This design was run with a modified .lib file in place of the original IHP SG13G2 PDK's. Gate delays, capacitances and power were changed (see the excerpt below), so these are not the results of the original IHP SG13G2. The PDK's .lef, .gds and wire RC files are unchanged.

--- src/rtl/bw_seq_divider_if.sv ---
// Start/busy/done request bundle between a requester and bw_seq_divider.
// Operand and result widths follow the divider parameters DW and VW.
interface bw_seq_divider_if #(
    parameter int DW = 12,
    parameter int VW = 5
) ();
    localparam int QW = DW - VW;

    logic          start;
    logic [DW-1:0] dividend;
    logic [VW-1:0] divisor;
    logic          busy;
    logic          done;
    logic [QW-1:0] quotient;
    logic [VW-1:0] remainder;
    logic          ovf;

    modport master (
        output start, dividend, divisor,
        input  busy, done, quotient, remainder, ovf
    );

    modport slave (
        input  start, dividend, divisor,
        output busy, done, quotient, remainder, ovf
    );
endinterface

--- src/rtl/bw_seq_divider.sv ---
// Signed restoring divider, one quotient bit per cycle; done pulses DW+1 cycles after start.
// No backpressure: start is taken only in IDLE, ignored while busy/done. Optional macro BW_DIV_OVF_CHECK_EN adds saturation + ovf.
module bw_seq_divider #(
    parameter int DW = 12,
    parameter int VW = 5
) (
    input  logic             clk,
    input  logic             rst,
    bw_seq_divider_if.slave  bus
);
    localparam int QW = DW - VW;
    localparam int CW = $clog2(DW);

`ifdef BW_DIV_OVF_CHECK_EN
    localparam logic [QW-1:0] Q_MAX   = {1'b0, {(QW-1){1'b1}}};
    localparam logic [QW-1:0] Q_MIN   = {1'b1, {(QW-1){1'b0}}};
    localparam logic [DW-1:0] POS_LIM = DW'(Q_MAX);
    localparam logic [DW-1:0] NEG_LIM = DW'(Q_MAX) + DW'(1);
`endif

    typedef enum logic [1:0] {
        IDLE = 2'd0,
        CALC = 2'd1,
        FIX  = 2'd2,
        DONE = 2'd3
    } state_e;

    state_e        state_q, state_d;
    // q_q starts as |dividend|; its MSBs shift out while quotient bits shift in at the LSB
    logic [DW-1:0] q_q, q_d;
    logic [VW-1:0] r_q, r_d;
    logic [VW-1:0] dvs_q, dvs_d;
    logic [CW-1:0] cnt_q, cnt_d;
    logic          sign_a_q, sign_a_d;
    logic          sign_q_q, sign_q_d;
    logic [QW-1:0] quo_q, quo_d;
    logic [VW-1:0] rem_q, rem_d;
    logic          ovf_q, ovf_d;
`ifdef BW_DIV_OVF_CHECK_EN
    logic          zero_q, zero_d;
`endif

    logic [VW:0]   r_shift;
    logic [VW+1:0] trial;

    assign r_shift = {r_q, q_q[DW-1]};
    assign trial   = {1'b0, r_shift} - {2'b00, dvs_q};

    always_comb begin
        state_d  = state_q;
        q_d      = q_q;
        r_d      = r_q;
        dvs_d    = dvs_q;
        cnt_d    = cnt_q;
        sign_a_d = sign_a_q;
        sign_q_d = sign_q_q;
        quo_d    = quo_q;
        rem_d    = rem_q;
        ovf_d    = ovf_q;
`ifdef BW_DIV_OVF_CHECK_EN
        zero_d   = zero_q;
`endif

        case (state_q)
            IDLE: begin
                if (bus.start) begin
                    sign_a_d = bus.dividend[DW-1];
                    sign_q_d = bus.dividend[DW-1] ^ bus.divisor[VW-1];
                    // one extra bit so that -2^(W-1) yields its true magnitude
                    q_d      = bus.dividend[DW-1] ? DW'(-{bus.dividend[DW-1], bus.dividend})
                                                  : bus.dividend;
                    dvs_d    = bus.divisor[VW-1]  ? VW'(-{bus.divisor[VW-1], bus.divisor})
                                                  : bus.divisor;
                    r_d      = '0;
                    cnt_d    = '0;
`ifdef BW_DIV_OVF_CHECK_EN
                    zero_d   = (bus.divisor == '0);
`endif
                    state_d  = CALC;
                end
            end

            CALC: begin
                r_d   = trial[VW+1] ? r_shift[VW-1:0] : VW'(trial);
                q_d   = {q_q[DW-2:0], ~trial[VW+1]};
                cnt_d = cnt_q + CW'(1);
                if (cnt_q == CW'(DW-1)) begin
                    state_d = FIX;
                end
            end

            FIX: begin
                quo_d = sign_q_q ? QW'(-q_q) : QW'(q_q);
                rem_d = sign_a_q ? VW'(-r_q) : r_q;
                ovf_d = 1'b0;
`ifdef BW_DIV_OVF_CHECK_EN
                if (zero_q) begin
                    ovf_d = 1'b1;
                    quo_d = sign_a_q ? Q_MIN : Q_MAX;
                    rem_d = '0;
                end else if (sign_q_q ? (q_q > NEG_LIM) : (q_q > POS_LIM)) begin
                    ovf_d = 1'b1;
                    quo_d = sign_q_q ? Q_MIN : Q_MAX;
                end
`endif
                state_d = DONE;
            end

            DONE: begin
                state_d = IDLE;
            end

            default: begin
                state_d = IDLE;
            end
        endcase
    end

    always_ff @(posedge clk) begin
        if (rst) begin
            state_q  <= IDLE;
            q_q      <= '0;
            r_q      <= '0;
            dvs_q    <= '0;
            cnt_q    <= '0;
            sign_a_q <= 1'b0;
            sign_q_q <= 1'b0;
            quo_q    <= '0;
            rem_q    <= '0;
            ovf_q    <= 1'b0;
`ifdef BW_DIV_OVF_CHECK_EN
            zero_q   <= 1'b0;
`endif
        end else begin
            state_q  <= state_d;
            q_q      <= q_d;
            r_q      <= r_d;
            dvs_q    <= dvs_d;
            cnt_q    <= cnt_d;
            sign_a_q <= sign_a_d;
            sign_q_q <= sign_q_d;
            quo_q    <= quo_d;
            rem_q    <= rem_d;
            ovf_q    <= ovf_d;
`ifdef BW_DIV_OVF_CHECK_EN
            zero_q   <= zero_d;
`endif
        end
    end

    assign bus.busy      = (state_q == CALC) || (state_q == FIX);
    assign bus.done      = (state_q == DONE);
    assign bus.quotient  = quo_q;
    assign bus.remainder = rem_q;
    assign bus.ovf       = ovf_q;

endmodule

--- src/flat_wrapper.sv ---
// flat-port wrapper written by rule: the top's interface ports become plain ports
module bw_seq_divider_flat 
#(
    parameter int DW = 12,
    parameter int VW = 5
)
  (clk, rst, bus_start, bus_dividend, bus_divisor, bus_busy, bus_done, bus_quotient, bus_remainder, bus_ovf);
  bw_seq_divider_if #(.DW(DW), .VW(VW)) bus_i ();
  input  logic clk;
  input  logic rst;
  input wire logic [$bits(bus_i.start)-1:0] bus_start;
  input wire logic [$bits(bus_i.dividend)-1:0] bus_dividend;
  input wire logic [$bits(bus_i.divisor)-1:0] bus_divisor;
  output wire logic [$bits(bus_i.busy)-1:0] bus_busy;
  output wire logic [$bits(bus_i.done)-1:0] bus_done;
  output wire logic [$bits(bus_i.quotient)-1:0] bus_quotient;
  output wire logic [$bits(bus_i.remainder)-1:0] bus_remainder;
  output wire logic [$bits(bus_i.ovf)-1:0] bus_ovf;
  assign bus_i.start = bus_start;
  assign bus_i.dividend = bus_dividend;
  assign bus_i.divisor = bus_divisor;
  assign bus_busy = bus_i.busy;
  assign bus_done = bus_i.done;
  assign bus_quotient = bus_i.quotient;
  assign bus_remainder = bus_i.remainder;
  assign bus_ovf = bus_i.ovf;
  bw_seq_divider #(.DW(DW), .VW(VW)) u_core (.clk(clk), .rst(rst), .bus(bus_i));
endmodule
--- config.mk ---
export PLATFORM = ihp-sg13g2
export DESIGN_NAME = bw_seq_divider_flat
export DESIGN_NICKNAME = d
export VERILOG_FILES = /design/src/rtl/bw_seq_divider_if.sv /design/src/rtl/bw_seq_divider.sv /design/src/flat_wrapper.sv
export SDC_FILE = /design/constraint.sdc
export NUM_CORES = 1
export LEC_CHECK = 0
export BUFFER_PORTS_ARGS = -buffer_cell sg13g2_buf_2
export CORE_UTILIZATION = 44
export DETAILED_ROUTE_END_ITERATION = 12
export HOLD_SLACK_MARGIN = 0.05
export LIB_FILES = /design/modified/sg13g2_stdcell_typ_1p20V_25C.lib
export MAX_ROUTING_LAYER = Metal4
export PLACE_DENSITY = 0.75
export SETUP_SLACK_MARGIN = 0.3
export SYNTH_ARGS = -nofsm -noshare
export SYNTH_HDL_FRONTEND = slang
export SYNTH_SLANG_ARGS = --single-unit
--- constraint.sdc ---
create_clock -name clk -period 1.3 [get_ports clk]
set_input_delay 0.195 -clock clk [delete_from_list [all_inputs] [get_ports clk]]
set_output_delay 0.195 -clock clk [all_outputs]
set_load 0.03 [all_outputs]
--- ihp-sg13g2_excerpts/config.mk ---
# Excerpt of ihp-sg13g2/config.mk
# A value set with ?= is a default, which the design's own settings replace.
export DONT_USE_CELLS += \
sg13g2_lgcp_1 \
sg13g2_sighold \
sg13g2_slgcp_1 \
sg13g2_dfrbp_2
export MIN_ROUTING_LAYER    ?= Metal2
export MAX_ROUTING_LAYER    ?= Metal5
--- ihp-sg13g2_excerpts/tech.lef ---
# Excerpt of ihp-sg13g2/lef/sg13g2_tech.lef
LAYER Metal2
  TYPE ROUTING ;
  DIRECTION VERTICAL ;
  PITCH 0.48 ;
  WIDTH 0.20 ;
END Metal2
LAYER Metal3
  TYPE ROUTING ;
  DIRECTION HORIZONTAL ;
  PITCH 0.42 ;
  WIDTH 0.20 ;
END Metal3
LAYER Metal4
  TYPE ROUTING ;
  DIRECTION VERTICAL ;
  PITCH 0.48 ;
  WIDTH 0.20 ;
END Metal4
LAYER Metal5
  TYPE ROUTING ;
  DIRECTION HORIZONTAL ;
  PITCH 0.42 ;
  WIDTH 0.20 ;
END Metal5
# Excerpt of ihp-sg13g2/lef/sg13g2_stdcell.lef
SITE CoreSite
  CLASS CORE ;
  SIZE 0.48 BY 3.78 ;
END CoreSite
--- ihp-sg13g2_excerpts/setRC.tcl ---
# Excerpt of ihp-sg13g2/setRC.tcl
# kohm/um and pF/um, for estimates until the routed wires are extracted.
set_layer_rc -layer Metal2 -resistance 2.53519E-03 -capacitance 1.69121E-04
set_layer_rc -layer Metal3 -resistance 1.54329E-03 -capacitance 1.82832E-04
set_layer_rc -layer Metal4 -resistance 6.31424E-04 -capacitance 1.66454E-04
set_layer_rc -layer Metal5 -resistance 6.84051E-04 -capacitance 8.57431E-05
set_wire_rc -signal -resistance 2.07259E-03 -capacitance 1.73072E-04
set_wire_rc -clock -resistance 2.48603E-03 -capacitance 1.44812E-04
--- ihp-sg13g2_excerpts/modified/cells.lib ---
/* Modified .lib (not the original IHP SG13G2 values) */
/* Excerpt of the modified library that the flow read. It holds, for a selection of cell families,
   the type with the most instances after synthesis of the first run. Some cells of the worst setup
   path after synthesis of the first run are included. Some of that path's arcs have their delay
   table, with only the index points near the path's slews and loads. Of an arc's conditions, only
   those that set its delay on the path are kept. The other tables are samples, cut to their first
   index points. Other cells, attributes and tables are omitted. */
/* /design/modified/sg13g2_stdcell_typ_1p20V_25C.lib (modified) */
library (sg13g2_stdcell_typ_1p20V_25C) {
  delay_model : table_lookup;
  capacitive_load_unit (1,pf);
  leakage_power_unit : "1pW";
  time_unit : "1ns";
  voltage_unit : "1V";
  nom_voltage : 1.2;
  power_lut_template (POWER_7x7ds1) {
    variable_1 : input_transition_time;
    variable_2 : total_output_net_capacitance;
  }
  lu_table_template (TIMING_DELAY_7x7ds1) {
    variable_1 : input_net_transition;
    variable_2 : total_output_net_capacitance;
  }
  power_lut_template (passive_POWER_7x1ds1) {
    variable_1 : input_transition_time;
  }
  cell (sg13g2_a21oi_1) {
    area : 9.072;
    cell_leakage_power : 72.1205;
    pin (Y) {
      direction : "output";
      function : "!((A1*A2)+B1)";
    }
    pin (A1) {
      direction : "input";
      capacitance : 0.00286322;
    }
    pin (A2) {
      direction : "input";
      capacitance : 0.00289702;
    }
    pin (B1) {
      direction : "input";
      capacitance : 0.00273438;
    }
  }
  cell (sg13g2_a221oi_1) {
    area : 14.5152;
    pin (Y) {
      direction : "output";
      function : "!((A1*A2)+(B1*B2)+C1)";
      timing () {
        related_pin : "B2";
        timing_sense : negative_unate;
        timing_type : combinational;
        when : "(A1 * !A2 * B1 * !C1)";
        cell_rise (TIMING_DELAY_7x7ds1) {
          index_1 ("0.0186, 0.0966");
          index_2 ("0.001, 0.0234");
          values ( \
            "0.125583, 0.359073", \
            "0.159432, 0.39498" \
          );
        }
      }
    }
    pin (A1) {
      direction : "input";
      capacitance : 0.00281822;
    }
    pin (A2) {
      direction : "input";
      capacitance : 0.00285235;
    }
    pin (B1) {
      direction : "input";
      capacitance : 0.0027783;
    }
    pin (B2) {
      direction : "input";
      capacitance : 0.00286956;
    }
    pin (C1) {
      direction : "input";
      capacitance : 0.0027131;
    }
  }
  cell (sg13g2_and2_1) {
    area : 9.072;
    cell_leakage_power : 111.464;
    pin (X) {
      direction : "output";
      function : "(A*B)";
      timing () {
        related_pin : "A";
        timing_sense : positive_unate;
        timing_type : combinational;
        cell_rise (TIMING_DELAY_7x7ds1) {
          index_1 ("0.0186, 0.0966, 0.174");
          index_2 ("0.001, 0.0234");
          values ( \
            "0.0901646, 0.183712", \
            "0.133943, 0.228813", \
            "0.162671, 0.258665" \
          );
        }
      }
    }
    pin (A) {
      direction : "input";
      capacitance : 0.00231373;
    }
    pin (B) {
      direction : "input";
      capacitance : 0.00230787;
    }
  }
  cell (sg13g2_buf_1) {
    area : 7.2576;
    cell_leakage_power : 127.968;
    pin (X) {
      direction : "output";
      function : "A";
      timing () {
        related_pin : "A";
        timing_sense : positive_unate;
        timing_type : combinational;
        cell_rise (TIMING_DELAY_7x7ds1) {
          index_1 ("0.0186, 0.0966, 0.174");
          index_2 ("0.001, 0.0234");
          values ( \
            "0.0591441, 0.137225", \
            "0.0987394, 0.177581", \
            "0.123508, 0.203227" \
          );
        }
      }
    }
    pin (A) {
      direction : "input";
      capacitance : 0.00174281;
    }
  }
  cell (sg13g2_dfrbpq_1) {
    area : 48.9888;
    cell_leakage_power : 382.887;
    pin (Q) {
      direction : "output";
      function : "IQ";
      timing () {
        related_pin : "CLK";
        timing_sense : non_unate;
        timing_type : rising_edge;
        cell_rise (TIMING_DELAY_7x7ds1) {
          index_1 ("0.0186, 0.0966, 0.174");
          index_2 ("0.001, 0.0234");
          values ( \
            "0.142244, 0.201616", \
            "0.176434, 0.236329", \
            "0.199792, 0.259578" \
          );
        }
      }
    }
    pin (CLK) {
      direction : "input";
      capacitance : 0.00288047;
      internal_power () {
        rise_power (passive_POWER_7x1ds1) {
          index_1 ("0.0186, 0.0966, 0.174");
          values ( \
            "0.0115991, 0.0111935, 0.0112212" \
          );
        }
      }
    }
    pin (D) {
      direction : "input";
      capacitance : 0.0014764;
    }
    pin (RESET_B) {
      direction : "input";
      capacitance : 0.00529013;
    }
    ff (IQ,IQN) {
      clear : "RESET_B'";
      clocked_on : "CLK";
      next_state : "D";
    }
  }
  cell (sg13g2_inv_1) {
    area : 5.4432;
    cell_leakage_power : 64.2633;
    pin (Y) {
      direction : "output";
      function : "!(A)";
      timing () {
        related_pin : "A";
        timing_sense : negative_unate;
        timing_type : combinational;
        cell_rise (TIMING_DELAY_7x7ds1) {
          index_1 ("0.0186, 0.0966");
          index_2 ("0.001, 0.0234, 0.039");
          values ( \
            "0.0211816, 0.0874438, 0.131981", \
            "0.0410284, 0.1312, 0.177512" \
          );
        }
      }
    }
    pin (A) {
      direction : "input";
      capacitance : 0.00217926;
    }
  }
  cell (sg13g2_nand2_1) {
    area : 7.2576;
    cell_leakage_power : 52.8096;
    pin (Y) {
      direction : "output";
      function : "!(A*B)";
    }
    pin (A) {
      direction : "input";
      capacitance : 0.0026262;
    }
    pin (B) {
      direction : "input";
      capacitance : 0.00271009;
    }
  }
  cell (sg13g2_nand4_1) {
    area : 10.8864;
    pin (Y) {
      direction : "output";
      function : "!(A*B*C*D)";
      timing () {
        related_pin : "C";
        timing_sense : negative_unate;
        timing_type : combinational;
        cell_fall (TIMING_DELAY_7x7ds1) {
          index_1 ("0.0966, 0.174, 0.3294");
          index_2 ("0.001, 0.0234");
          values ( \
            "0.118469, 0.324425", \
            "0.138722, 0.353882", \
            "0.168638, 0.40679" \
          );
        }
      }
    }
    pin (A) {
      direction : "input";
      capacitance : 0.00261264;
    }
    pin (B) {
      direction : "input";
      capacitance : 0.00273941;
    }
    pin (C) {
      direction : "input";
      capacitance : 0.00275645;
    }
    pin (D) {
      direction : "input";
      capacitance : 0.0027294;
    }
  }
  cell (sg13g2_nor2_1) {
    area : 7.2576;
    cell_leakage_power : 64.6803;
    pin (Y) {
      direction : "output";
      function : "!(A+B)";
      internal_power () {
        related_pin : "B";
        rise_power (POWER_7x7ds1) {
          index_1 ("0.0186, 0.0966");
          index_2 ("0.001, 0.0234, 0.039");
          values ( \
            "0.00210409, 0.00249764, 0.0025", \
            "0.00202551, 0.00225905, 0.0022925" \
          );
        }
      }
    }
    pin (A) {
      direction : "input";
      capacitance : 0.00234132;
    }
    pin (B) {
      direction : "input";
      capacitance : 0.00224768;
    }
  }
  cell (sg13g2_nor2b_1) {
    area : 9.072;
    pin (Y) {
      direction : "output";
      function : "!(A+!B_N)";
      timing () {
        related_pin : "A";
        timing_sense : negative_unate;
        timing_type : combinational;
        cell_fall (TIMING_DELAY_7x7ds1) {
          index_1 ("0.0186, 0.0966, 0.174");
          index_2 ("0.001, 0.0234, 0.039");
          values ( \
            "0.0201157, 0.0678155, 0.0995541", \
            "0.0396329, 0.110205, 0.1447", \
            "0.0501228, 0.141818, 0.182319" \
          );
        }
      }
    }
    pin (A) {
      direction : "input";
      capacitance : 0.00225108;
    }
    pin (B_N) {
      direction : "input";
      capacitance : 0.00174477;
    }
  }
  cell (sg13g2_nor3_2) {
    area : 16.3296;
    pin (Y) {
      direction : "output";
      function : "!(A+B+C)";
      timing () {
        related_pin : "C";
        timing_sense : negative_unate;
        timing_type : combinational;
        cell_rise (TIMING_DELAY_7x7ds1) {
          index_1 ("0.0186, 0.0966, 0.174");
          index_2 ("0.001, 0.0468, 0.078");
          values ( \
            "0.0425941, 0.233244, 0.359498", \
            "0.0639652, 0.260212, 0.387126", \
            "0.0770878, 0.288372, 0.415234" \
          );
        }
      }
    }
    pin (A) {
      direction : "input";
      capacitance : 0.00443496;
    }
    pin (B) {
      direction : "input";
      capacitance : 0.00442889;
    }
    pin (C) {
      direction : "input";
      capacitance : 0.00429032;
    }
  }
  cell (sg13g2_nor4_2) {
    area : 21.7728;
    pin (Y) {
      direction : "output";
      function : "!(A+B+C+D)";
      timing () {
        related_pin : "A";
        timing_sense : negative_unate;
        timing_type : combinational;
        cell_rise (TIMING_DELAY_7x7ds1) {
          index_1 ("0.0186, 0.0966, 0.174");
          index_2 ("0.001, 0.0468");
          values ( \
            "0.102308, 0.355225", \
            "0.125727, 0.37915", \
            "0.141049, 0.397122" \
          );
        }
      }
    }
    pin (A) {
      direction : "input";
      capacitance : 0.00443434;
    }
    pin (B) {
      direction : "input";
      capacitance : 0.00440221;
    }
    pin (C) {
      direction : "input";
      capacitance : 0.00436749;
    }
    pin (D) {
      direction : "input";
      capacitance : 0.00426116;
    }
  }
  cell (sg13g2_o21ai_1) {
    area : 9.072;
    cell_leakage_power : 94.98;
    pin (Y) {
      direction : "output";
      function : "!((A1+A2)*B1)";
      timing () {
        related_pin : "A1";
        timing_sense : negative_unate;
        timing_type : combinational;
        cell_rise (TIMING_DELAY_7x7ds1) {
          index_1 ("0.0186, 0.0966, 0.174");
          index_2 ("0.001, 0.0234, 0.039");
          values ( \
            "0.0594889, 0.199028, 0.294576", \
            "0.08486, 0.227868, 0.323668", \
            "0.101357, 0.252551, 0.348701" \
          );
        }
      }
    }
    pin (A1) {
      direction : "input";
      capacitance : 0.00320297;
    }
    pin (A2) {
      direction : "input";
      capacitance : 0.00317357;
    }
    pin (B1) {
      direction : "input";
      capacitance : 0.00304915;
    }
  }
  cell (sg13g2_or2_1) {
    area : 9.072;
    cell_leakage_power : 128.682;
    pin (X) {
      direction : "output";
      function : "(A+B)";
      timing () {
        related_pin : "A";
        timing_sense : positive_unate;
        timing_type : combinational;
        cell_rise (TIMING_DELAY_7x7ds1) {
          index_1 ("0.0186, 0.0966, 0.174");
          index_2 ("0.001, 0.0234");
          values ( \
            "0.052421, 0.113777", \
            "0.0869833, 0.148826", \
            "0.109272, 0.171924" \
          );
        }
      }
    }
    pin (A) {
      direction : "input";
      capacitance : 0.00204906;
    }
    pin (B) {
      direction : "input";
      capacitance : 0.00190661;
    }
  }
  cell (sg13g2_tiehi) {
    area : 7.2576;
    cell_leakage_power : 33.0977;
    pin (L_HI) {
      direction : "output";
      function : "1";
    }
  }
  cell (sg13g2_xnor2_1) {
    area : 14.5152;
    cell_leakage_power : 202.558;
    pin (Y) {
      direction : "output";
      function : "!(A^B)";
      timing () {
        related_pin : "B";
        timing_sense : positive_unate;
        timing_type : combinational;
        when : "A";
        cell_fall (TIMING_DELAY_7x7ds1) {
          index_1 ("0.0186, 0.0966");
          index_2 ("0.001, 0.0234");
          values ( \
            "0.0791339, 0.179509", \
            "0.114354, 0.217383" \
          );
        }
      }
      internal_power () {
        related_pin : "B";
        rise_power (POWER_7x7ds1) {
          index_1 ("0.0186, 0.0966, 0.174");
          index_2 ("0.001, 0.0234, 0.039");
          values ( \
            "0.00739783, 0.00736709, 0.00719925", \
            "0.00708425, 0.00723086, 0.00719523", \
            "0.00708944, 0.00724383, 0.00719269" \
          );
        }
      }
    }
    pin (A) {
      direction : "input";
      capacitance : 0.00483474;
    }
    pin (B) {
      direction : "input";
      capacitance : 0.00437595;
    }
  }
}
# results with the modified .lib
== Yosys cells after proc, flatten, opt, wreduce, memory -nomap -nowiden ==
Cells that the tools add are included.

* Register bits after elaboration: 42
* Input port bits: 20
* Output and inout bits: 15
* Logic and storage cells: 43

* Add/subtract/negate cells: 6
* Equal/unequal tests: 6
* Mux-type cells: 14
* Bitwise operators: 2
* Reductions and logical operators: 6

{| class="wikitable"
|+ Operators with widths
! cell !! number
|-
| $mux W12 || 2
|-
| $pmux W12 S2 || 1
|-
| $mux W5 || 4
|-
| $neg A12 Y12 || 1
|-
| $neg A5 Y5 || 2
|-
| $pmux W5 S2 || 1
|-
| $pmux W2 S4 || 1
|-
| $pmux W4 S2 || 1
|-
| $mux W7 || 1
|-
| $neg A7 Y7 || 1
|-
| $sub A6 B5 Y7 || 1
|-
| $reduce_and A2 Y1 || 3
|-
| $add A4 B1 Y4 const B || 1
|-
| $eq A2 B2 Y1 const B || 2
|-
| $eq A4 B4 Y1 const B || 1
|-
| $mux W2 || 2
|-
| $mux W4 || 1
|-
| $eq A2 B1 Y1 const B || 1
|-
| $logic_not A2 Y1 || 1
|-
| $ne A2 B1 Y1 const B || 1
|-
| $ne A2 B2 Y1 const B || 1
|-
| $reduce_bool A2 Y1 || 1
|-
| $logic_or A1 B1 Y1 || 1
|-
| $not A1 Y1 || 1
|-
| $xor A1 B1 Y1 || 1
|}

== Logic depth before layout (Yosys ltp) ==
Gate-level depths: netlist of the first run.

* Depth in word-level cells: 4
* Gate-level depth with buffers: 7
* Depth with buffers taken out: 6

== Least setup slack after synthesis of the first run ==
Ideal clock, no wire load.

* Kind: input-to-reg
* Start point: in bus_dividend[1]
* End point: reg u_core.q_q[10]
* Data arrival time: 892 ps
* Required time: 1169 ps
* Setup slack: 277 ps
* Stages on the path: 6
* Path buffers: 0
* Cell sequence: nor4_2 -> nand4_1 -> nor3_2 -> nor2b_1 -> xnor2_1 -> a221oi_1

* Cells in the longest elaborated chain, start to end: 4

{| class="wikitable"
|+ Ends and longest elaborated chain
! what !! line !! source
|-
| start, declared || flat_wrapper.sv:12 || <nowiki>input wire logic [$bits(bus_i.dividend)-1:0] bus_dividend;</nowiki>
|-
| $neg A12 Y12 || bw_seq_divider.sv:70 || <nowiki>q_d = bus.dividend[DW-1] ? DW'(-{bus.dividend[DW-1], bus.dividend})</nowiki>
|-
| $mux W12 || bw_seq_divider.sv:70 ||
|-
| $mux W12 || bw_seq_divider.sv:66 || <nowiki>if (bus.start) begin</nowiki>
|-
| $pmux W12 S2 || bw_seq_divider.sv:64 || <nowiki>case (state_q)</nowiki>
|-
| end signal, assigned || bw_seq_divider.sv:136 || <nowiki>q_q <= q_d;</nowiki>
|-
| end, declared || bw_seq_divider.sv:30 || <nowiki>logic [DW-1:0] q_q, q_d;</nowiki>
|}

Every way passes these cells. The select of a mux whose other input is x is not followed.
A chain may end at the register's enable or synchronous reset.

== Worst setup path in the final report of the first run ==
* Start point: reg u_core.r_q[1]
* End point: reg u_core.r_q[1]

* Cells in the longest elaborated chain, start to end: 3

{| class="wikitable"
|+ Ends and longest elaborated chain
! what !! line !! source
|-
| start, declared || bw_seq_divider.sv:31 || <nowiki>logic [VW-1:0] r_q, r_d;</nowiki>
|-
| start signal, assigned || bw_seq_divider.sv:137 || <nowiki>r_q <= r_d;</nowiki>
|-
| $sub A6 B5 Y7 || bw_seq_divider.sv:47 || <nowiki>assign trial = {1'b0, r_shift} - {2'b00, dvs_q};</nowiki>
|-
| $mux W5 || bw_seq_divider.sv:84 || <nowiki>r_d = trial[VW+1] ? r_shift[VW-1:0] : VW'(trial);</nowiki>
|-
| $pmux W5 S2 || bw_seq_divider.sv:64 ||
|}

Every way passes these cells.

== Use of the excerpt's cells after synthesis of the first run ==
{| class="wikitable"
|+ Cells by type
! cell !! number !! area (um2)
|-
| nor2_1 || 47 || 341.1
|-
| dfrbpq_1 || 42 || 2057.5
|-
| nand2_1 || 40 || 290.3
|-
| xnor2_1 || 26 || 377.4
|-
| a21oi_1 || 26 || 235.9
|-
| o21ai_1 || 18 || 163.3
|-
| inv_1 || 17 || 92.5
|-
| buf_1 || 12 || 87.1
|-
| nor2b_1 || 7 || 63.5
|-
| or2_1 || 6 || 54.4
|-
| a221oi_1 || 5 || 72.6
|-
| nand4_1 || 5 || 54.4
|-
| and2_1 || 3 || 27.2
|-
| nor4_2 || 1 || 21.8
|-
| nor3_2 || 1 || 16.3
|-
| tiehi || 1 || 7.3
|-
| other types (19) || 77 || 861.4
|-
| total || 334 || 4824.1
|}

== Slew, load and delay along the worst setup path after synthesis of the first run ==
Ideal clock, no wire load.

* Kind: input-to-reg
* Arrival at the input port: 0.1950 ns

{| class="wikitable"
|+ Arc by arc
! cell !! arc !! transitions !! input slew (ns) !! load (pF) !! cell delay (ns) !! output arrival (ns)
|-
| nor4_2 || A->Y || fall->rise || 0.0000 || 0.0057 || 0.1225 || 0.3175
|-
| nand4_1 || C->Y || rise->fall || 0.1006 || 0.0098 || 0.2002 || 0.5178
|-
| nor3_2 || C->Y || fall->rise || 0.1648 || 0.0051 || 0.0943 || 0.6121
|-
| nor2b_1 || A->Y || rise->fall || 0.0834 || 0.0044 || 0.0463 || 0.6584
|-
| xnor2_1 || B->Y || fall->fall || 0.0308 || 0.0028 || 0.0928 || 0.7512
|-
| a221oi_1 || B2->Y || fall->rise || 0.0429 || 0.0015 || 0.1410 || 0.8922
|}

* Data arrival time: 0.8922 ns
* Required time: 1.1692 ns
* Setup slack: 0.2770 ns

# results with the modified .lib
==> results.md, run 1 <==
- Max FO, Critical Path: 6
- Critical Path Max Stage Delay: 0.21 ns
- Top Ports: 35
- Via density: roughly 5.6
- Leak pwr: 205 nW
- Final setup vio count: 0
- Max-fanout violation count: 0
- Gr usage total: 9.40%
- CTS Buffer Depth: 2
- First-pass GRT wire length: 15100 um
- Synth cell types: 35
- Clk Latency, worst-skew pair: 0.27 ns
- Metal4 Use GR: 0%
- Via count: 2606
- Vias in the first global route: 2507
- Worst setup SP type: flop
- Port Buffer Count: 33
- Post-Syn Area: 4820 um^2
- Worst-Margin Slew: about 0.26 ns
- Maxcap violations: 0
- Cell Rows: 27
- Syn Area/Cell: 14.4 um^2
- Status: completed
- Critical path class: flop to flop
- Final Skew: 0.0104 ns
- Design Area, Final: 6230 um^2
- Period minus WS final: 1.14 ns
- Yosys warning total: 1
- H-Tree Depth: 3
- Nets: 481
- Final core utilization: between 50 and 60%
- Commonest cells in the netlist: nor2_1, dfrbpq_1, nand2_1
- Largest net degree at the start of global routing: 9
- DR iter-0 viols: 261
- Worst Path Required: 1.46 ns
- Final worst-path cycle share: about 90%
- Largest cells by area after synthesis: dfrbpq_1, xnor2_1, nor2_1
- Largest area contributor in the netlist: dfrbpq_1
- Endpoint class of the critical path: flop
- Metal2 Usage GRT: 18.4%
- ANT nets after route: 0
- WL/cell: 21.2 um
- Clock transition at path regs: approximately 0.060 ns
- Metal4 WL: 479 um
- Worst hold path type: input pin to flop
- CTS tree: done
- Syn Inst Count: 334
- Post-synth top area share: between 40 and 50%
- Die Y: 140 um
- Max_slew headroom: 89.7%
- Power density cells: around 500 nW/um^2
- Peak supply drop: 10300 uV
- Hold_buf cts: 0
- Yosys reg bits: 42
- Critical Path AT: between 1 and 1.5 ns
- DP Area: 5390 um^2
- # diodes: 0
- Initial antenna violation count: 0
- Metal2 Wirelength: about 5500 um
- Drt first pass iters: 4
- Most frequently used flop master after synthesis: dfrbpq_1
- Tapcells: 0
- TritonCTS Buffers: 9
- RSZ-0062 raised after global routing: yes
- GP Congestion: 0.630
- Metal3 Usage GRT: 9.69%
- CP Buf/Inv Count: 0
- Clock root cell: buf_4
- Fmax achieved: between 0.8 and 0.9 GHz
- Die span in x: 140 um
- Die area: 19500 um^2
- Slowest CP cell: o21ai_1
- Detailed Route WL: 9840 um
- Slew Viols, Final: 0
- Fraction of layout cells with a size suffix above 1: 22.2%
- Worst path top cell family by delay: simple AND/OR/NAND/NOR gates
- GRT busiest layer: Metal2
- DRC: 0
- Grt ovf: 0
- Most common cell in the netlist: nor2_1
- Sequential-to-total area share from yosys stat: 42.7%
- HPWL Detailed: 7050 um
- Initial core utilization: 45.4%
- Hold Violations, Final: 0
- Core ar.: 10600 um^2
- Metal3 wirelength from detailed routing: 3830 um
- CTS Sinks: 42
- CP Cell Sequence: nand2b_2 > and3_1 > or2_1 > o21ai_1 > nand3_1 > nand4_1
- Final setup TNS: 0 ns
- Area Overhead vs Synth: 29.0%
-- flip-flops by register name, indices dropped and copies added (netlist names) --
signal / cells
u_core.q_q: 12
u_core.bus.quotient: 7
u_core.bus.remainder: 5
u_core.dvs_q: 5
u_core.r_q: 5
u_core.cnt_q: 4
u_core.state_q: 2
u_core.sign_a_q: 1
u_core.sign_q_q: 1
-- stage by stage --
step | setup WS (ns) | hold slack (ns) | total power, mW | std cells
6_report | 0.162 | 0.105 | 3.20 | 465
5_1_grt | 0.107 | 0.0883 | 3.31 | 465
3_3_place_gp | 0.143 | 0.265 | 2.26 | 410
2_1_floorplan | 0.300 | 0.270 | 2.18 | 375
4_1_cts | 0.197 | 0.0902 | 3.14 | 441
3_5_place_dp | 0.0638 | 0.268 | 2.28 | 410
-- kinds of logic after synthesis --
group	share of synthesized area (%)
flops	42.7
other cells	0.301
xor+xnor	8.42
compound gates	13.6
simple gates	29.1
buf+inv	5.87
-- timing repair --
item                       4_1_cts  5_1_grt
resized for setup               27       36
setup endpoints to repair       33       31
pin swaps                       11       20
hold endpoints to repair         0        0
setup buffers                   16       24
-- path summary, 6_finish.rpt --
kind	from	end	slack, ns	cells past startpoint
setup / recovery	u_core.r_q[1]	u_core.r_q[1]	0.16	6
hold reg to reg	u_core.bus.quotient[3]	u_core.bus.quotient[3]	0.28	2
setup reg to reg	u_core.r_q[1]	u_core.r_q[1]	0.16	6
hold / removal	rst	u_core.bus.quotient[6]	0.11	2
-- area by class of cell --
type	count	area, um^2
multi-input combinational	254	2550
timing repair buffer	94	951
fill	572	4410
tie	43	312
clock buffer	15	218
sequential	42	2080
inverter	17	120
-- routing by layer --
layer | share of wire [%] | up-vias
Metal4 | 4.9 | 0
Metal3 | 39 | 84
Metal5 | 0 | -
Metal1 | - | 1378
Metal2 | 56 | 1144
-- cells in the final DEF, fill, tap and decap left out, types with 6 or more instances in the layout --
cell | synthesis | layout
dfrbpq_1 | 42 | 31
nand3_1 | 10 | 10
a22oi_1 | 11 | 11
nor2_1 | 47 | 44
buf_1 | 12 | 45
nand2_1 | 40 | 34
or2_1 | 6 | 6
tiehi | 1 | 42
a21oi_1 | 26 | 22
buf_8 | 2 | 12
nand2_2 | 0 | 6
nor2b_1 | 7 | 7
buf_2 | 3 | 36
inv_1 | 17 | 14
nor3_1 | 20 | 17
o21ai_1 | 18 | 18
xnor2_1 | 26 | 26
buf_4 | 2 | 16
dfrbpq_2 | 0 | 11
-- report_power, final --
part / switching (mW) / total [mW] / internal [mW]
registers: 0.0361 / 1.94 / 1.90
logic: 0.205 / 0.409 / 0.205
clock network: 0.324 / 0.848 / 0.524
total: 0.565 / 3.20 / 2.63
No activity file was read; power rests on OpenSTA's default activity.
==> run 2: changes to the inputs <==
--- a/config.mk
+++ b/config.mk
@@ -5,6 +5,7 @@
 export SDC_FILE = /design/constraint.sdc
 export NUM_CORES = 1
 export LEC_CHECK = 0
+export ABC_AREA = 1
 export BUFFER_PORTS_ARGS = -buffer_cell sg13g2_buf_2
 export CORE_UTILIZATION = 44
 export DETAILED_ROUTE_END_ITERATION = 12
# results with the modified .lib
==> run 2 against run 1 <==
Net effect: worst hold slack got worse by 0.020 ns; maximum frequency rose by 1.8%; register-to-register slack improved by 0.02 ns; area after synthesis fell by 5.0%; non-clock buffer count rose by 8; wire length fell by 5.8%; synthesized cell count fell by 3.6%; clock skew fell by 0.0028 ns; global-route usage fell by 0.50 points; cell count rose by 0.22%; critical path type unchanged; critical endpoint is now u_core.state_q[0]; largest power group unchanged; highest routed layer unchanged.
==> results.md, run 2 <==
- Status: completed
- DRC: 0 (unchanged)
- Syn Inst Count: 322 (-3.6%)
- DR iter-0 viols: 175 (-33%)
- Vias in the first global route: 2359 (-5.9%)
- Max-fanout violation count: 0 (unchanged)
- CP Buf/Inv Count: 8 (+8)
- Most frequently used flop master after synthesis: dfrbpq_1
- HPWL Detailed: 6540 um (-7.3%)
- RSZ-0062 raised after global routing: yes
- Synth cell types: 29 (-17%)
- Gr usage total: 8.90% (-0.50 points)
- CTS Buffer Depth: 2 (unchanged)
- Initial antenna violation count: 0 (unchanged)
- Nets: 482 (+0.21%)
- Port Buffer Count: 33 (unchanged)
- Area Overhead vs Synth: 31.7%
- Final non-filler cell total: 466 (+0.22%)
- Commonest cells in the netlist: nor2_1, dfrbpq_1, o21ai_1
- Endpoint class of the critical path: flop
- Worst setup SP type: flop
- Most frequent cells in the layout: buf_1, nor2_1, o21ai_1, tiehi, buf_2
- Placed insts: 404 (-1.5%)
- Tightest hold margin: 0.0857 ns (-0.0196 ns)
- Critical Path AT: 1.27 ns (-0.03 ns)
- Metal4 WL: 443 um (-7.5%)
- Critical path class: flop to flop
- Largest net degree at the start of global routing: 9 (unchanged)
- Final worst setup slack: 0.182 ns (+0.0196 ns)
- Worst path top cell family by delay: buffers and inverters
- FF-to-FF setup slack: 0.18 ns (+0.02 ns)
- Leak pwr: 184 nW (-10%)
- Drt first pass iters: 4 (unchanged)
- Post-synth top area share: 44.9% (+2.2 points)
- Worst Path Required: 1.45 ns (about the same)
- Metal2 Wirelength: 5110 um (-7.6%)
- Slew Viols, Final: 0 (unchanged)
- Post-Syn Area: 4580 um^2 (-5.0%)
- TritonCTS Buffers: 9 (unchanged)
- Largest cells by area after synthesis: dfrbpq_1, o21ai_1, nor2_1
- Via density: 5.35 (-4.6%)
- Fmax achieved: 0.894 GHz (+1.8%)
- Period minus WS final: 1.12 ns (-0.0196 ns)
- Detailed Route WL: 9260 um (-5.8%)
- # diodes: 0 (unchanged)
- Fraction of layout cells with a size suffix above 1: 24.0% (+1.9 points)
- Critical path's most frequent cell: buf_1
- Worst hold path type: input pin to flop
- Peak supply drop: 7740 uV (-25%)
- Clk Latency, worst-skew pair: 0.27 ns (about the same)
- Most common cell after layout, fill and taps aside: buf_1
- Clock root cell: buf_4
- Hold_buf cts: 0 (unchanged)
- H-Tree Depth: 3 (unchanged)
- Final setup vio count: 0 (unchanged)
- Max_slew headroom: 92.3% (+2.5 points)
- CTS Sinks: 42 (unchanged)
- Die Y: 137 um (-1.9%)
- Largest area contributor in the netlist: dfrbpq_1
- Max FFs per register: 12 (unchanged)
- Syn Area/Cell: 14.2 um^2 (-1.5%)
- Core ar.: 10000 um^2 (-5.9%)
- First-pass GRT wire length: 14000 um (-7.5%)
- CP Cell Sequence: inv_4 > buf_1 > buf_1 > buf_1 > buf_1 > buf_1 > buf_1 > buf_1 > o21ai_1 > a21oi_1
- Hold Violations, Final: 0 (unchanged)
- Die span in x: 137 um (-1.9%)
- GP Congestion: 0.661 (+5.0%)
- Slowest CP cell: dfrbpq_2
- Die area: 18800 um^2 (-3.8%)
- Most common cell in the netlist: nor2_1
- Sequential-to-total area share from yosys stat: 44.9% (+2.2 points)
- Initial core utilization: 45.8% (+0.44 points)
- Top Metal Used: Metal4
- Final setup TNS: 0 ns (unchanged)
- Final worst-path cycle share: 86.0% (-1.5 points)
- Maxcap violations: 0 (unchanged)
- Dpl ws: 0.127 ns (+0.0629 ns)
- Metal3 wirelength from detailed routing: 3710 um (-3.1%)
- Yosys warning total: 1 (unchanged)
- Power density cells: 608 nW/um^2 (+18%)
- Grt ovf: 0 (unchanged)
- Max FO, Critical Path: 5 (-1)
- Cell Rows: 26 (-3.7%)
- Worst-Margin Slew: 0.193 ns (-0.0639 ns)
- Top Ports: 35 (unchanged)
- Tapcells: 0 (unchanged)
- Critical Path Max Stage Delay: 0.19 ns (-0.02 ns)
- Via count: 2491 (-4.4%)
- ANT nets after route: 0 (unchanged)
- Final Skew: 0.00756 ns (-0.00280 ns)
- WL/cell: 19.9 um (-6.0%)
- CTS tree: done
- Yosys reg bits: 42 (unchanged)
- Most flop-heavy register: u_core.q_q
- Clock transition at path regs: 0.06 ns (about the same)
[run 2: cell families (layout without fill, tap and decap cells)]
kind of cell	count (synthesis)	after routing	synth area share [%]
AO/OA/AOI/OAI	95	95	19.9
other	2	43	0.317
flip-flops	42	42	44.9
XOR/XNOR	21	21	6.65
buffers and inverters	51	154	7.17
AND/OR/NAND/NOR	111	111	21.1
[run 2: final timing paths]
check / startpoint / end / cells after the start
hold reg to reg: u_core.cnt_q[2] / u_core.cnt_q[2] / 2
setup reg to reg: u_core.state_q[0] / u_core.state_q[0] / 10
setup / recovery: u_core.state_q[0] / u_core.state_q[0] / 10
hold / removal: rst / u_core.q_q[1] / 2
[run 2: where the power goes]
| group | switching [mW] | total, mW | internal, mW |
|---|---|---|---|
| combinational | 0.397 | 0.787 | 0.390 |
| clock | 0.308 | 0.831 | 0.523 |
| sequential | 0.0535 | 2.05 | 2.00 |
[run 2: layout make-up]
class | count | area (um^2)
Timing Repair Buffer | 102 | 940
Inverter | 37 | 240
Fill cell | 540 | 3970
Clock buffer | 15 | 218
Tie cell | 43 | 312
Sequential cell | 42 | 2070
Multi-Input combinational cell | 227 | 2250
[run 2: repair_timing]
item                       4_1_cts  5_1_grt
gates resized for setup         14       41
setup endpoints to repair       25       39
setup buffers                   20       27
pin swaps                        7       12
[run 2: per-layer routing]
layer | GRT usage [%] | vias up
Metal5 | - | -
Metal1 | - | 1334
Metal2 | 17.0 | 1085
Metal3 | 9.50 | 72
Metal4 | 0 | 0
[run 2: stage by stage]
step	power, mW	area, um^2	util [%]
2_1_floorplan	2.47	4880	-
3_3_place_gp	2.63	5230	52.3
3_5_place_dp	2.65	5230	52.3
4_1_cts	3.53	5630	56.3
5_1_grt	3.83	6030	60.3
6_report	3.67	6030	60.3
==> run 3: changes to the inputs <==
--- a/config.mk
+++ b/config.mk
@@ -7,6 +7,7 @@
 export LEC_CHECK = 0
 export ABC_AREA = 1
 export BUFFER_PORTS_ARGS = -buffer_cell sg13g2_buf_2
+export CORE_ASPECT_RATIO = 0.6
 export CORE_UTILIZATION = 44
 export DETAILED_ROUTE_END_ITERATION = 12
 export HOLD_SLACK_MARGIN = 0.05
# results with the modified .lib
==> run 3 against run 2 <==
Net effect: total power fell by 0.18%; sequential cell count did not move; first-iteration DRC count fell by 29%; critical path type unchanged; largest cell class unchanged.
==> results.md, run 3 (synthesized netlist as in run 2, its figures left out) <==
- DR iter-0 viols: 125 (-29%)
- Vias in the first global route: 2405 (+1.9%)
- Tot Pwr: 3.66 mW (-0.18%)
- Dpl ws: 0.115 ns (-0.0114 ns)
- CP Cell Sequence: inv_4 > nor2_2 > buf_8 > nor2_2 > inv_2 > buf_1 > buf_1 > buf_1 > buf_1 > and3_1
- Most common cell after layout, fill and taps aside: buf_1
- Most frequent cells in the layout: buf_1, o21ai_1, tiehi, nor2_1, buf_2
- Sw Ratio: 20.8% (+0.10 points)
- H-Tree Depth: 3 (unchanged)
- Top Ports: 35 (unchanged)
- Most flop-heavy register: u_core.q_q
- DP Area: 5210 um^2 (-0.38%)
- # diodes: 0 (unchanged)
- Via density: 5.46 (+2.2%)
- Slowest CP cell: dfrbpq_2
- Initial core utilization: 46.3% (+0.44 points)
- Cell Rows: 20 (-23%)
- Critical path's most frequent cell: buf_1
- Fmax achieved: 0.929 GHz (+3.8%)
- CTS Sinks: 42 (unchanged)
- Final setup vio count: 0 (unchanged)
- Clk pwr share: 22.7% (about the same)
- Placed insts: 401 (-0.74%)
- Max FO, Critical Path: 5 (unchanged)
- Fraction of layout cells with a size suffix above 1: 25.5% (+1.5 points)
- Reg area: 2070 um^2 (unchanged)
- Internal: 2.90 mW (-0.31%)
- Clock root cell: buf_4
- Endpoint class of the critical path: flop
- Final worst setup slack: 0.223 ns (+0.0411 ns)
- Power density cells: 610 nW/um^2 (+0.33%)
- Grt ovf: 0 (unchanged)
- Critical Path AT: 1.25 ns (-0.02 ns)
- Area used by multi-input combinational logic: 2260 um^2 (+0.24%)
- Number of fill cells: 539 (-0.19%)
- Max_slew headroom: 92.4% (+0.16 points)
- Clock transition at path regs: 0.06 ns (about the same)
- Area Overhead vs Synth: 31.0%
- Leak pwr: 182 nW (-1.2%)
- Worst-Margin Slew: 0.189 ns (-0.00413 ns)
- Die Y: 114 um (-17%)
- Final setup TNS: 0 ns (unchanged)
- Max-fanout violation count: 0 (unchanged)
- Worst hold path type: input pin to flop
- Largest net degree at the start of global routing: 9 (unchanged)
- CTS tree: done
- Nets: 475 (-1.5%)
- CTS Buffer Depth: 2 (unchanged)
- Initial antenna violation count: 0 (unchanged)
- TritonCTS Buffers: 9 (unchanged)
- Final non-filler cell total: 459 (-1.5%)
- Sw Pwr: 761 uW (+0.31%)
- HPWL Detailed: 6970 um (+6.5%)
- Design Area, Final: 6000 um^2 (-0.51%)
- Worst Path Required: 1.47 ns (+0.02 ns)
- GP Congestion: 0.598 (-9.6%)
- Peak supply drop: 14800 uV (+91%)
- Port Buffer Count: 33 (unchanged)
- Max FFs per register: 12 (unchanged)
- Hold Violations, Final: 0 (unchanged)
- ANT nets after route: 0 (unchanged)
- Detailed Route WL: 9590 um (+3.5%)
- Tapcells: 0 (unchanged)
- WL/cell: 20.9 um (+5.1%)
- Hold_buf cts: 0 (unchanged)
- Worst setup SP type: flop
- Status: completed
- Period minus WS final: 1.08 ns (-0.0411 ns)
- Comb power frac: 21.2% (-0.2 points)
- Gr usage total: 9.49% (+0.59 points)
- Maxcap violations: 0 (unchanged)
- Die span in x: 167 um (+22%)
- Sequential share of power: 56.1% (+0.2 points)
- Critical path class: flop to flop
- First-pass GRT wire length: 14500 um (+3.5%)
- Slew Viols, Final: 0 (unchanged)
- RSZ-0062 raised after global routing: yes
- Final worst-path cycle share: 82.8% (-3.2 points)
- Critical Path Max Stage Delay: 0.19 ns (about the same)
- DRC: 0 (unchanged)
- Via count: 2508 (+0.68%)
- Die area: 19000 um^2 (+1.2%)
- Clk Latency, worst-skew pair: 0.28 ns (about the same)
- Final Skew: 0.00868 ns (+0.00112 ns)
- Core ar.: 9910 um^2 (-0.94%)
- Drt first pass iters: 4 (unchanged)
## run 3: layer usage
layer	routed length [um]	vias up	GRT usage, %
Metal5	0	-	-
Metal4	385	0	0.0762
Metal3	4450	90	11.7
Metal2	4750	1098	15.8
Metal1	-	1320	-
## run 3: final timing paths
kind	from	slack [ns]	end	cells past startpoint
setup / recovery	u_core.state_q[0]	0.22	u_core.state_q[1]	10
hold / removal	rst	0.12	u_core.r_q[4]	2
setup reg to reg	u_core.state_q[0]	0.22	u_core.state_q[1]	10
hold reg to reg	u_core.cnt_q[1]	0.29	u_core.cnt_q[1]	2
## run 3: timing repair
action	in CTS	in global routing
endpoints found under the setup margin	31	39
resized for setup	21	39
pin swaps	8	14
setup buffers	11	32
gates cloned	0	0
## run 3: layout make-up
type                       count  share of cell area (%)
clock buffer                  15                    3.63
tie                           43                    5.20
sequential                    42                    34.5
multi-input combinational    227                    37.6
inverter                      37                    3.84
timing repair buffer          95                    15.2
## run 3: power by group through the flow
stage | registers (mW) | clock network, mW | logic [mW]
after floorplan | 2.09 | 0 | 0.381
after global placement | 2.07 | 0 | 0.560
after detailed placement | 2.08 | 0 | 0.573
after CTS | 2.05 | 0.850 | 0.627
after global routing | 2.06 | 0.901 | 0.853
final | 2.05 | 0.830 | 0.778
## run 3: stage by stage
stage          utilization (%)  hold WS, ns
2_1_floorplan                -        0.248
3_3_place_gp              52.6        0.266
3_5_place_dp              52.6        0.272
4_1_cts                   56.3        0.118
5_1_grt                   60.6        0.104
6_report                  60.6        0.125
## run 3: critical path: cells and delay by family, from the launching register on
family,cells,cell delay [ns]
simple gates,3,0.27
flops,1,0.19
buf+inv,7,0.52
